## config.mk

```make
export PLATFORM = ihp-sg13g2
export DESIGN_NAME = piso_serializer
export DESIGN_NICKNAME = d
export VERILOG_FILES = /design/src/rtl/piso_serializer.sv
export SDC_FILE = /design/constraint.sdc
export NUM_CORES = 1
export LEC_CHECK = 0
export BUFFER_PORTS_ARGS = -buffer_cell sg13g2_buf_2
export CORE_UTILIZATION = 35
export DETAILED_ROUTE_END_ITERATION = 8
export HOLD_SLACK_MARGIN = 0.02
export PLACE_DENSITY_LB_ADDON = 0.1
export SLEW_MARGIN = 10
export SYNTH_ARGS = -nofsm -noshare
export SYNTH_HDL_FRONTEND = slang
export SYNTH_SLANG_ARGS = --single-unit
export TNS_END_PERCENT = 20
```

## constraint.sdc

```tcl
create_clock -name clk -period 2.9 [get_ports clk]
set_clock_uncertainty 0.2 [all_clocks]
set_input_delay 0.145 -clock clk [delete_from_list [all_inputs] [get_ports clk]]
set_output_delay 0.145 -clock clk [all_outputs]
set_load 0.1 [all_outputs]
```

## src/rtl/piso_serializer.sv

```systemverilog
// Parallel-in/serial-out shifter: one word per handshake, MSB first, each bit held 2^DIV_BITS clocks.
// Optional trailing even-parity bit when PISO_PARITY_EN is defined.
module piso_serializer #(
  parameter int WIDTH    = 4,
  parameter int DIV_BITS = 26
) (
  input  logic             clk,
  input  logic             reset,
  input  logic [WIDTH-1:0] din,
  input  logic             din_valid,
  output logic             din_ready,
  output logic             sout,
  output logic             busy,
  output logic             done
);

  localparam int CW = $clog2(WIDTH);

`ifdef PISO_PARITY_EN
  typedef enum logic [1:0] {IDLE, SHIFT, PARITY} state_t;
`else
  typedef enum logic {IDLE, SHIFT} state_t;
`endif

  state_t              state_q, state_d;
  logic [WIDTH-1:0]    shift_q, shift_d;
  logic [CW-1:0]       cnt_q, cnt_d;
  logic [DIV_BITS-1:0] div_q, div_d;
  logic                done_q, done_d;
  logic                tick;
`ifdef PISO_PARITY_EN
  logic                parity_q, parity_d;
`endif

  assign tick = &div_q;

  always_ff @(posedge clk or posedge reset) begin
    if (reset) begin
      state_q <= IDLE;
      shift_q <= '0;
      cnt_q   <= '0;
      div_q   <= '0;
      done_q  <= 1'b0;
`ifdef PISO_PARITY_EN
      parity_q <= 1'b0;
`endif
    end else begin
      state_q <= state_d;
      shift_q <= shift_d;
      cnt_q   <= cnt_d;
      div_q   <= div_d;
      done_q  <= done_d;
`ifdef PISO_PARITY_EN
      parity_q <= parity_d;
`endif
    end
  end

  always_comb begin
    state_d = state_q;
    shift_d = shift_q;
    cnt_d   = cnt_q;
    div_d   = div_q;
    done_d  = 1'b0;
`ifdef PISO_PARITY_EN
    parity_d = parity_q;
`endif
    case (state_q)
      IDLE: begin
        // Divider held at zero so the first bit gets a full period.
        div_d = '0;
        if (din_valid) begin
          shift_d = din;
          cnt_d   = '0;
          state_d = SHIFT;
`ifdef PISO_PARITY_EN
          parity_d = ^din;
`endif
        end
      end
      SHIFT: begin
        div_d = div_q + 1'b1;
        if (tick) begin
          if (cnt_q != CW'(WIDTH - 1)) begin
            shift_d = {shift_q[WIDTH-2:0], 1'b0};
            cnt_d   = cnt_q + 1'b1;
          end else begin
`ifdef PISO_PARITY_EN
            state_d = PARITY;
`else
            state_d = IDLE;
            done_d  = 1'b1;
`endif
          end
        end
      end
`ifdef PISO_PARITY_EN
      PARITY: begin
        div_d = div_q + 1'b1;
        if (tick) begin
          state_d = IDLE;
          done_d  = 1'b1;
        end
      end
`endif
      default: state_d = IDLE;
    endcase
  end

  always_comb begin
    sout = 1'b1;
    case (state_q)
      SHIFT:   sout = shift_q[WIDTH-1];
`ifdef PISO_PARITY_EN
      PARITY:  sout = parity_q;
`endif
      default: sout = 1'b1;
    endcase
  end

  assign din_ready = (state_q == IDLE);
  assign busy      = (state_q != IDLE);
  assign done      = done_q;

endmodule

```

---- After elaboration in Yosys (flattened, before gate mapping) ----
Index checks and enable logic that the tools add are counted.
storage, ports and cells
  register bits after elaboration ......... 34
  latch bits .............................. 0
  RAM bits ................................ 0
  ROM bits ................................ 0
  input bits .............................. 7
  output and inout port bits .............. 4
  logic and storage cells ................. 31
  memories kept ........................... 0
operators by class
  $add $sub $neg .......................... 2
  multiply operators ...................... 0
  div/mod/pow operators ................... 0
  order comparisons ....................... 0
  eq/ne operators ......................... 4
  shift operators ......................... 0
  muxes and demuxes ....................... 17
  bitwise operators ....................... 1
  reduce and logical (&&, ||, !) cells .... 2
operators by type and width
  cell                   count
  $pmux 26 s2            1
  $add 26x1->26 const B  1
  $reduce_and 26->1      1
  $mux 4                 3
  $pmux 4 s2             1
  $mux 1                 7
  $mux 2                 3
  $ne 2x1->1 const B     2
  $ne 2x2->1 const B     2
  $pmux 2 s2             1
  $reduce_and 3->1       1
  $add 2x1->2 const B    1
  $pmux 1 s2             1
  $not 1->1              1

---- Logic depth before layout (Yosys ltp) ----
Gate-level depths: netlist of the first run.
  depth after elaboration ................. 4
  depth in mapped cells ................... 6
  gate-level depth less buffers ........... 4

---- Worst setup path before layout of the first run ----
OpenSTA, ideal clock, no wires.
  path kind ............................... reg2reg
  start point ............................. register state_q (netlist: busy)
  end point ............................... register div_q[10]
  setup time .............................. 141 ps
  data arrival time ....................... 1332 ps
  data required time ...................... 2559 ps
  slack ................................... 1227 ps
  cell stages (with the launch flop) ...... 6
  path buffers ............................ 3
  clock period less this slack ............ 1673 ps
  cell sequence ........................... dfrbpq_1 buf_1 inv_1 buf_1 buf_1 nor2_1
between the ends
  word-level cells in the longest chain between the ends .. 2
RTL lines
  element                   line  RTL
  start: declaration        25    state_t state_q, state_d;
  start signal: assignment  48    state_q <= state_d;
  $not 1->1                 -
  named net din_ready       11    output logic din_ready,
  $pmux 26 s2               68    case (state_q)
  named net div_d[10]       28    logic [DIV_BITS-1:0] div_q, div_d;
  end signal: assignment    51    div_q <= div_d;
  end: declaration          28
The timed path passes the listed nets, and every way through them passes these cells.
A chain may end at the register's enable or synchronous reset.

---- Final worst setup path of the first run ----
  start point ............................. register state_q (netlist: busy)
  end point ............................... output din_ready
between the ends
  word-level cells in the longest chain between the ends .. 1
RTL lines
  element           line
  $not 1->1         -
  end: declaration  11
Every way passes these cells.

==> impl_metrics.json, run 1 <==
{
  "status": "completed",
  "numCtsBuffers": 9,
  "path_class": "register to primary output",
  "hpwlAfterDp_um": 3560,
  "vias": 1370,
  "post_dp_cell_area_um2": 3250,
  "num_io_pins": 11,
  "cpPeakStageDelay_ns": 0.25,
  "synth_xor_area_share_pct": 5.54,
  "cts_tree": "built",
  "slew_headroom_pct": 88.6,
  "final_cell_mix": "34 x dfrbpq_1, 30 x nor2_1, 13 x inv_1",
  "areaGrowthSynthToFinish_pct": 11.1,
  "post_drt_wl_per_cell_um": 23.0,
  "grt_max_degree": 9,
  "drv_fanout": 0,
  "yosysUniqueCellTypes": 25,
  "final_common_cell": "dfrbpq_1",
  "fillers": 547,
  "drc": 0,
  "power_density_nw_per_um2": 250,
  "cp.arrival_ns": 1.33,
  "drv_cap": 0,
  "cts-root-buf": "buf_4",
  "p_clk_share_pct": 27.3,
  "switching_share_pct": 14.5,
  "synth_comb_area_leader": "simple AND/OR/NAND/NOR gates",
  "min_path_type": "input port to async pin",
  "yosysTopAreaCell": "dfrbpq_1",
  "tightest_slew_ns": 0.287,
  "synth_top_cells_by_area": "dfrbpq_1 53%, nor2_1 6.9%, nand4_1 3.8%, a21oi_1 3.5%, and2_1 2.9%",
  "io_buffer_count": 10,
  "ys_warn_count": 1,
  "p_int_w": 0.000747,
  "path_common_cell": "buf_1",
  "grt_pass1_vias": 1362,
  "irDropWorstVdd_mv": 1.85,
  "drv_slew": 0,
  "cp-start-kind": "register",
  "use_metal3_pct": 6.55,
  "dieHeight_um": 130,
  "regToRegStartpoint": "div_q[0]$_DFF_PP0_",
  "period_needed_ns": 1.67,
  "coreArea_um2": 8530,
  "first_pass_iters": 4,
  "syn_nets": 187,
  "p_total_w": 0.000874,
  "cts.sinks": 34,
  "syn_inst": 180,
  "vias_per_cell": 6.46,
  "path_cells": "buf_1 > inv_1 > buf_1 > buf_1 > buf_2",
  "multiInputGateArea_um2": 1370,
  "cts_resized": 0,
  "post-route-period-util_pct": 57.6,
  "syn_area_um2": 3140,
  "grt_pass1_wl_um": 8350,
  "fp.dieW_um": 130,
  "synth-simple-area-share_pct": 27.2,
  "antenna_found_initial": 0,
  "cp-endpoint": "din_ready",
  "grtUsagemetal2_pct": 11.7,
  "gp_routability_congestion": 0.456,
  "rsz0062_at_grt": "false",
  "critPathCaptureType": "primary output",
  "instances_no_fill": 212,
  "n_tap_cell": 0,
  "seq_area_um2": 1670,
  "grt_use_metal4_pct": 0,
  "synth_compound_area_share_pct": 7.96,
  "yosysSeqAreaShare_pct": 53.0,
  "synthMuxAreaShare_pct": 2.89,
  "pwr-share-comb_pct": 1.8,
  "fin_area_um2": 3490,
  "cts_max_path_buffers": 2,
  "grtUsageTotal_pct": 4.39,
  "cpMaxStageDelayCell": "buf_2",
  "fin_tns_setup_ns": 0,
  "initial_core_util_pct": 36.8,
  "max_freq_mhz": 598,
  "htreeDepth": 3,
  "avgSynthCellArea_um2": 17.5,
  "clk_latency_ns": 0.23,
  "path_buf_inv": 5,
  "setup_viol": 0,
  "reg2reg_depth": 5,
  "place_inst": 192,
  "r2r_end": "div_q[21]$_DFF_PP0_",
  "pwr-share-seq_pct": 71.0,
  "ys_seq_elements": 34,
  "hold_violations": 0,
  "crit_path_max_fanout": 8,
  "drtIter0Drc": 73,
  "required_ns": 2.56,
  "antenna_left": 0,
  "wl_um": 4890,
  "leakagePower_nw": 326,
  "diodes": 0,
  "switchingPower_w": 0.000127,
  "reg2reg_setup_slack_ns": 1.31,
  "fin_nets": 215,
  "drive_above_1_share_pct": 10.4,
  "cp.depth": 5,
  "cp_top_family": "buffers and inverters",
  "grt-ovfl-total": 0,
  "crit_start": "busy$_DFF_PP0_",
  "die-area_um2": 16800,
  "synth_top_area_share_pct": 53.0,
  "row_count": 24,
  "cts.reportedPaths.clkPinSlew_ns": 0.04,
  "busiest_layer": "Metal2"
}
[cell families (layout without fill, tap and decap cells)]
logic type | Yosys count | after routing
buffers and inverters | 16 | 48
and+or+nand+nor | 88 | 88
muxes | 5 | 5
DFF | 34 | 34
AOI/OAI and AO/OA | 25 | 25
xor gates and xnor gates | 12 | 12
[area by class of cell]
type	count	share of cell area, %
clock buffers	9	3.74
inverters	7	1.09
clock inverters	6	0.935
flip-flops and latches	34	47.7
repair buffers	26	7.27
multi-input cells	130	39.3
[how the worst min path moves through the flow]
stage	startpoint	to	slack, ns	cells past startpoint
floorplan	din[1]	shift_q[1]$_DFFE_PP0P_	0.06	2
global placement	div_q[0]$_DFF_PP0_	div_q[0]$_DFF_PP0_	0.1	1
detailed placement	cnt_q[1]$_DFFE_PP0P_	cnt_q[1]$_DFFE_PP0P_	0.10	1
CTS	reset	div_q[14]$_DFF_PP0_	0.07	2
global route	reset	div_q[14]$_DFF_PP0_	0.08	2
finish	reset	div_q[14]$_DFF_PP0_	0.06	2
[what timing repair did]
action                                 in CTS  in global routing
endpoints found under the hold margin       6                  0
setup buffers                               0                  0
hold buffers                                5                  0
[power by group through the flow]
| stage | Sequential (W) | Clock (W) | Combinational (W) |
|---|---|---|---|
| after CTS | 0.000620 | 0.000244 | 0.0000157 |
| after global routing | 0.000619 | 0.000266 | 0.0000169 |
| after global placement | 0.000627 | 0 | 0.0000112 |
| final | 0.000620 | 0.000238 | 0.0000153 |
| after detailed placement | 0.000627 | 0 | 0.0000115 |
| after floorplan | 0.000627 | 0 | 0.00000527 |
[flip-flops by register name, summed over array words and instances (netlist names)]
name / count
busy: 1
cnt_q: 2
shift_q: 4
div_q: 26
done: 1
[worst reg2reg max path, stage by stage, from the launching register on]
cell,delay (ns)
dfrbpq_1,0.24
nand4_1,0.23
or4_1,0.37
buf_1,0.18
or3_1,0.17
a21oi_1,0.08
[cell usage after synthesis, drive strengths merged]
cell type	number
a221oi	3
and4	5
and3	2
nand3	8
nand2b	2
nand3b	3
buf	9
nand2	5
or4	1
and2	10
mux2	5
nor3	1
nand4	11
nor2	30
xor2	6
nor4	4
o21ai	8
or3	6
a21o	2
xnor2	6
a21oi	12
inv	7
dfrbpq	34
[metal layers]
layer,routed length (um),part of all wire [%],up-vias
Metal1,-,-,722
Metal2,2680,55,638
Metal3,2160,44,10
Metal4,38,0.78,0
Metal5,0,0,-
[stage by stage]
stage	util, %	hold slack, ns	setup slack, ns
2_1_floorplan	-	0.0639	1.23
3_3_place_gp	38.1	0.0976	1.36
3_5_place_dp	38.1	0.103	1.30
4_1_cts	40.9	0.0749	1.18
5_1_grt	40.9	0.0843	1.08
6_report	40.9	0.0638	1.23
(Power assumes the default switching activity.)
==> run 2: changes to the inputs <==
ABC_AREA = 1   (was unset)
clock period = 1.63 ns   (was 2.9 ns; I/O delays follow)
==> impl_metrics.json, run 2 <==
{
  "status": "complete, but fails checks",
  "violations": "setup timing",
  "die-area_um2": 15700,
  "yosys-top-cells-count": "34 x dfrbpq_1, 30 x inv_1, 28 x nor3_1",
  "final_common_cell": "buf_1",
  "drc": 0,
  "critPathCaptureType": "register",
  "slew_headroom_pct": 86.8,
  "grt_pass1_vias": 1488,
  "grt_max_degree": 9,
  "grt_use_metal4_pct": 0,
  "irDropWorstVdd_mv": 2.66,
  "path_class": "register to register",
  "wl_um": 4930,
  "period_needed_ns": 2.06,
  "fin_tns_setup_ns": -6.09,
  "drtIter0Drc": 40,
  "final_cell_mix": "41 x buf_1, 31 x inv_1, 31 x dfrbpq_1",
  "synth_compound_area_share_pct": 1.91,
  "multiInputGateArea_um2": 1100,
  "clk_latency_ns": 0.23,
  "cts.reportedPaths.clkPinSlew_ns": 0.04,
  "switching_share_pct": 14.1,
  "vias": 1406,
  "dieHeight_um": 125,
  "ys_warn_count": 1,
  "gp_routability_congestion": 0.445,
  "crit_path_max_fanout": 3,
  "syn_nets": 184,
  "yosysTopAreaCell": "dfrbpq_1",
  "regMostFlops": "div_q",
  "hpwlAfterDp_um": 3430,
  "leakagePower_nw": 269,
  "synth_top_cells_by_area": "dfrbpq_1 58%, nor3_1 8.9%, nor2_1 6.1%, inv_1 5.7%, nand2_1 5.6%",
  "grtUsageTotal_pct": 4.90,
  "pwr-share-comb_pct": 1.7,
  "synthFlopType": "dfrbpq_1",
  "areaGrowthSynthToFinish_pct": 31.4,
  "first_pass_iters": 4,
  "fillers": 472,
  "num_io_pins": 11,
  "ys_seq_elements": 34,
  "cts.sinks": 34,
  "cp-start-kind": "register",
  "post-route-period-util_pct": 127,
  "syn_area_um2": 2850,
  "syn_inst": 177,
  "p_int_w": 0.00134,
  "switchingPower_w": 0.000220,
  "min_path_type": "register to register",
  "initial_core_util_pct": 36.5,
  "rsz0062_at_grt": "true",
  "antenna_found_initial": 0,
  "finalHoldWorstSlack_ns": 0.0909,
  "n_tap_cell": 0,
  "antenna_left": 0,
  "tightest_slew_ns": 0.331,
  "use_metal3_pct": 7.70,
  "drive_above_1_share_pct": 26.2,
  "cts_tree": "built",
  "max_freq_mhz": 485,
  "numCtsBuffers": 9,
  "post_drt_wl_per_cell_um": 19.0,
  "cts-root-buf": "buf_4",
  "grtUsagemetal2_pct": 12.5,
  "vias_per_cell": 5.41,
  "synth_xor_area_share_pct": 0,
  "hold_violations": 0,
  "power_density_nw_per_um2": 417,
  "drv_fanout": 0,
  "drv_cap": 0,
  "grt_pass1_wl_um": 8450,
  "synth_comb_area_leader": "simple AND/OR/NAND/NOR gates",
  "synth-simple-area-share_pct": 30.6,
  "setup_viol": 19,
  "cp.arrival_ns": 1.96,
  "seq_area_um2": 1670,
  "grt-ovfl-total": 0,
  "busiest_layer": "Metal2",
  "avgSynthCellArea_um2": 16.1,
  "io_buffer_count": 10,
  "coreArea_um2": 7800,
  "drv_slew": 0,
  "fin_ws_ns": -0.433,
  "synth_top_area_share_pct": 58.4,
  "pwr-share-seq_pct": 71.4,
  "yosysSeqAreaShare_pct": 58.4,
  "cts_max_path_buffers": 2,
  "required_ns": 1.53,
  "fin_nets": 263,
  "synthMuxAreaShare_pct": 2.10,
  "p_clk_share_pct": 26.9,
  "post-synth-top-count-cell": "dfrbpq_1",
  "row_count": 23,
  "diodes": 0,
  "fp.dieW_um": 125,
  "largest_reg_flops": 26,
  "htreeDepth": 3,
  "reg_top3": "div_q: 26 flops, shift_q: 4 flops, cnt_q: 2 flops",
  "yosysUniqueCellTypes": 18
}
[run 2: final timing paths]
| kind | to | cells past startpoint | start | slack, ns |
|---|---|---|---|---|
| max | div_q[24]$_DFF_PP0_ | 15 | div_q[2]$_DFF_PP0_ | -0.43 |
| min | shift_q[3]$_DFFE_PP0P_ | 2 | shift_q[3]$_DFFE_PP0P_ | 0.09 |
| max reg2reg | div_q[24]$_DFF_PP0_ | 15 | div_q[2]$_DFF_PP0_ | -0.43 |
| max in group asynchronous | shift_q[3]$_DFFE_PP0P_ | 5 | reset | 0.47 |
| min in group asynchronous | div_q[11]$_DFF_PP0_ | 3 | reset | 0.40 |
| min reg2reg | shift_q[3]$_DFFE_PP0P_ | 2 | shift_q[3]$_DFFE_PP0P_ | 0.09 |
[run 2: logic make-up (layout without fill, tap and decap cells)]
family | count (synthesis) | after routing
and+or+nand+nor | 100 | 100
buffers and inverters | 34 | 117
muxes | 3 | 3
AOI/OAI and AO/OA | 6 | 6
DFF | 34 | 34
[run 2: layout make-up]
| type | count | area share, % |
|---|---|---|
| clock buffer | 9 | 3.49 |
| multi-input combinational | 109 | 29.3 |
| timing repair buffer | 71 | 17.0 |
| sequential | 34 | 44.6 |
| inverter | 31 | 4.80 |
| clock inverter | 6 | 0.872 |
[run 2: per-layer routing]
layer,wire length [um],vias to the layer above
Metal5,0,-
Metal1,-,767
Metal4,133,0
Metal2,2770,612
Metal3,2030,27
[run 2: critical path, stage by stage, from the launching register on]
cell	delay (ns)
dfrbpq_2	0.20
buf_2	0.07
inv_2	0.03
nor3_2	0.09
nand4_1	0.18
nor3_2	0.14
nand4_1	0.16
nor3_2	0.14
nand4_1	0.10
buf_2	0.11
nor3_2	0.10
nand3_1	0.11
buf_2	0.12
nor2b_2	0.06
o21ai_1	0.07
nor2b_1	0.06
[run 2: through the flow]
| stage | utilization [%] | instance area (um2) | setup WS [ns] | power, W | cells |
|---|---|---|---|---|---|
| after floorplan | - | 2850 | -0.375 | 0.00114 | 177 |
| final | 48.0 | 3740 | -0.433 | 0.00156 | 260 |
| after global routing | 48.0 | 3740 | -0.653 | 0.00162 | 260 |
| after global placement | 41.4 | 3230 | -0.441 | 0.00115 | 227 |
| after detailed placement | 41.4 | 3230 | -0.485 | 0.00115 | 227 |
| after CTS | 48.2 | 3760 | -0.433 | 0.00158 | 273 |
[run 2: what timing repair did]
| item | CTS | global route |
|---|---|---|
| endpoints found under the setup margin | 18 | 22 |
| pin swaps | 4 | 12 |
| endpoints found under the hold margin | 10 | 0 |
| setup buffers | 24 | 6 |
| hold buffers | 7 | 0 |
| resized for setup | 15 | 20 |
[run 2: power groups by stage]
stage	clock (W)	combinational (W)	sequential [W]
4_1_cts	0.000434	0.0000278	0.00111
6_report	0.000420	0.0000273	0.00111
3_3_place_gp	0	0.0000185	0.00113
5_1_grt	0.000476	0.0000302	0.00111
2_1_floorplan	0	0.00000817	0.00113
3_5_place_dp	0	0.0000190	0.00113
==> run 3: changes to the inputs <==
ABC_CLOCK_PERIOD_IN_PS = 1630   (was unset)
CORE_UTILIZATION = 29   (was 35)
==> impl_metrics.json, run 3 (synthesis gave the netlist of run 2 again) <==
{
  "status": "complete, but fails checks",
  "violations": "setup timing",
  "hold_violations": 0,
  "irDropWorstVdd_mv": 2.37,
  "drc": 0,
  "post-route-period-util_pct": 127,
  "grt_max_degree": 9,
  "drive_above_1_share_pct": 22.0,
  "initial_core_util_pct": 30.5,
  "period_needed_ns": 2.07,
  "regMostFlops": "div_q",
  "drv_fanout": 0,
  "num_io_pins": 11,
  "leakagePower_nw": 364,
  "setup_viol": 18,
  "dieHeight_um": 134,
  "cp_top_family": "simple AND/OR/NAND/NOR gates",
  "n_tap_cell": 0,
  "drv_cap": 0,
  "areaGrowthSynthToFinish_pct": 32.2,
  "min_path_type": "register to register",
  "htreeDepth": 3,
  "cts.sinks": 34,
  "diodes": 0,
  "fp.dieW_um": 134,
  "cp-start-kind": "register",
  "tightest_slew_ns": 0.343,
  "vias": 1475,
  "largest_reg_flops": 26,
  "drtIter0Drc": 87,
  "finalHoldWorstSlack_ns": 0.0914,
  "reg2reg_depth": 13,
  "fin_nets": 271,
  "reg2reg_setup_slack_ns": -0.44,
  "rsz0062_at_grt": "true",
  "grt_pass1_wl_um": 8860,
  "post_drt_wl_per_cell_um": 18.9,
  "hold-path-endpoint": "shift_q[3]$_DFFE_PP0P_",
  "grt_pass1_vias": 1498,
  "clk_latency_ns": 0.23,
  "vias_per_cell": 5.50,
  "r2r_end": "busy$_DFF_PP0_",
  "first_pass_iters": 4,
  "hold_depth": 2,
  "cpMaxStageDelayCell": "dfrbpq_2",
  "grtUsageTotal_pct": 4.49,
  "hp-start": "shift_q[3]$_DFFE_PP0P_",
  "slew_headroom_pct": 86.3,
  "numCtsBuffers": 9,
  "die-area_um2": 18000,
  "required_ns": 1.54,
  "critPathCaptureType": "register",
  "cts_max_path_buffers": 2,
  "p_total_w": 0.00157,
  "final_cell_mix": "56 x buf_1, 32 x inv_1, 31 x dfrbpq_1",
  "drv_slew": 0,
  "path_buf_inv": 2,
  "cp.arrival_ns": 1.98,
  "row_count": 25,
  "power_density_nw_per_um2": 417,
  "antenna_left": 0,
  "coreArea_um2": 9340,
  "cts_tree": "built",
  "path_class": "register to register",
  "gp_routability_congestion": 0.451,
  "fillers": 600,
  "cts-root-buf": "buf_4",
  "fin_ws_ns": -0.442,
  "cpPeakStageDelay_ns": 0.20,
  "place_inst": 226,
  "reg_top3": "div_q: 26 flops, shift_q: 4 flops, cnt_q: 2 flops",
  "regToRegStartpoint": "div_q[1]$_DFF_PP0_",
  "hpwlAfterDp_um": 3460,
  "io_buffer_count": 10,
  "wl_um": 5080,
  "antenna_found_initial": 0,
  "path_common_cell": "nor3_2",
  "instances_no_fill": 268,
  "final_common_cell": "buf_1",
  "grt-ovfl-total": 0,
  "path_cells": "nand3_1 > nor3_2 > nand4_1 > nor3_2 > nand4_1 > nor3_2 > nand4_1 > nor3_2 > nand4_1 > buf_1 > buf_1 > nor3_2 > a21oi_1",
  "max_freq_mhz": 483,
  "crit_path_max_fanout": 3,
  "cts.reportedPaths.clkPinSlew_ns": 0.04
}
## run 3: cell count changes in the layout (fill, tap and decap cells not counted)
cell | previous run | this run
inv_2 | 6 | 4
nor3_1 | 16 | 19
buf_2 | 22 | 15
buf_8 | 1 | 0
buf_4 | 9 | 10
inv_4 | 0 | 1
nor3_2 | 16 | 13
nand2_1 | 19 | 17
buf_1 | 41 | 56
inv_1 | 31 | 32
nand2_2 | 5 | 7
## run 3: routing by layer
| metal | GRT usage, % | routed length, um | share of wire, % | vias up |
|---|---|---|---|---|
| Metal1 | - | - | - | 783 |
| Metal2 | 11.8 | 2880 | 57 | 656 |
| Metal3 | 6.75 | 2090 | 41 | 34 |
| Metal4 | 0 | 99 | 2.0 | 2 |
| Metal5 | 0 | 6 | 0.12 | - |
## run 3: area by class of cell
cell class | instances | area [um2] | share of cell area, %
sequential | 34 | 1670 | 44.3
clock inverter | 6 | 32.7 | 0.867
clock buffer | 9 | 131 | 3.47
timing repair buffer | 79 | 671 | 17.8
inverter | 31 | 181 | 4.81
multi-input combinational | 109 | 1080 | 28.7
## run 3: power by group
| group | switching, W | internal [W] |
|---|---|---|
| registers | 0 | 0.00111 |
| clock network | 0.000218 | 0.000213 |
| logic | 0.0000141 | 0.0000138 |
| total | 0.000232 | 0.00134 |
## run 3: what timing repair did
| action | CTS | global route |
|---|---|---|
| hold buffers | 7 | 0 |
| setup buffers | 26 | 6 |
| pin swaps | 7 | 10 |
| gates resized for setup | 16 | 11 |
| setup endpoints to repair | 18 | 23 |
| endpoints found under the hold margin | 8 | 0 |
## run 3: worst max-delay path by stage
stage                  startpoint                      to  slack [ns]  depth (start not counted)
2_1_floorplan  div_q[2]$_DFF_PP0_    cnt_q[0]$_DFFE_PP0P_       -0.38                         13
3_3_place_gp   div_q[1]$_DFF_PP0_    cnt_q[0]$_DFFE_PP0P_       -0.51                         12
3_5_place_dp   div_q[1]$_DFF_PP0_    cnt_q[0]$_DFFE_PP0P_       -0.52                         12
4_1_cts        div_q[1]$_DFF_PP0_  shift_q[1]$_DFFE_PP0P_       -0.44                         13
5_1_grt        div_q[1]$_DFF_PP0_  shift_q[3]$_DFFE_PP0P_       -0.63                         13
6_report       div_q[1]$_DFF_PP0_          busy$_DFF_PP0_       -0.44                         13
## run 3: metrics by stage
| step | instance area (um2) | worst slack, ns | util, % | setup TNS [ns] |
|---|---|---|---|---|
| after floorplan | 2850 | -0.375 | - | -4.26 |
| final | 3770 | -0.442 | 40.3 | -5.43 |
| after global placement | 3220 | -0.511 | 34.5 | -5.74 |
| after detailed placement | 3220 | -0.518 | 34.5 | -6.32 |
| after global routing | 3770 | -0.629 | 40.3 | -8.75 |
| after CTS | 3770 | -0.440 | 40.3 | -6.44 |
## run 3: worst register-to-register path: stages (launching register included)
cell and delay [ns]:
dfrbpq_2 0.20, nand3_1 0.11, nor3_2 0.10, nand4_1 0.15, nor3_2 0.11, nand4_1 0.16, nor3_2 0.11, nand4_1 0.17
nor3_2 0.12, nand4_1 0.18, buf_1 0.11, buf_1 0.07, nor3_2 0.10, a21oi_1 0.05
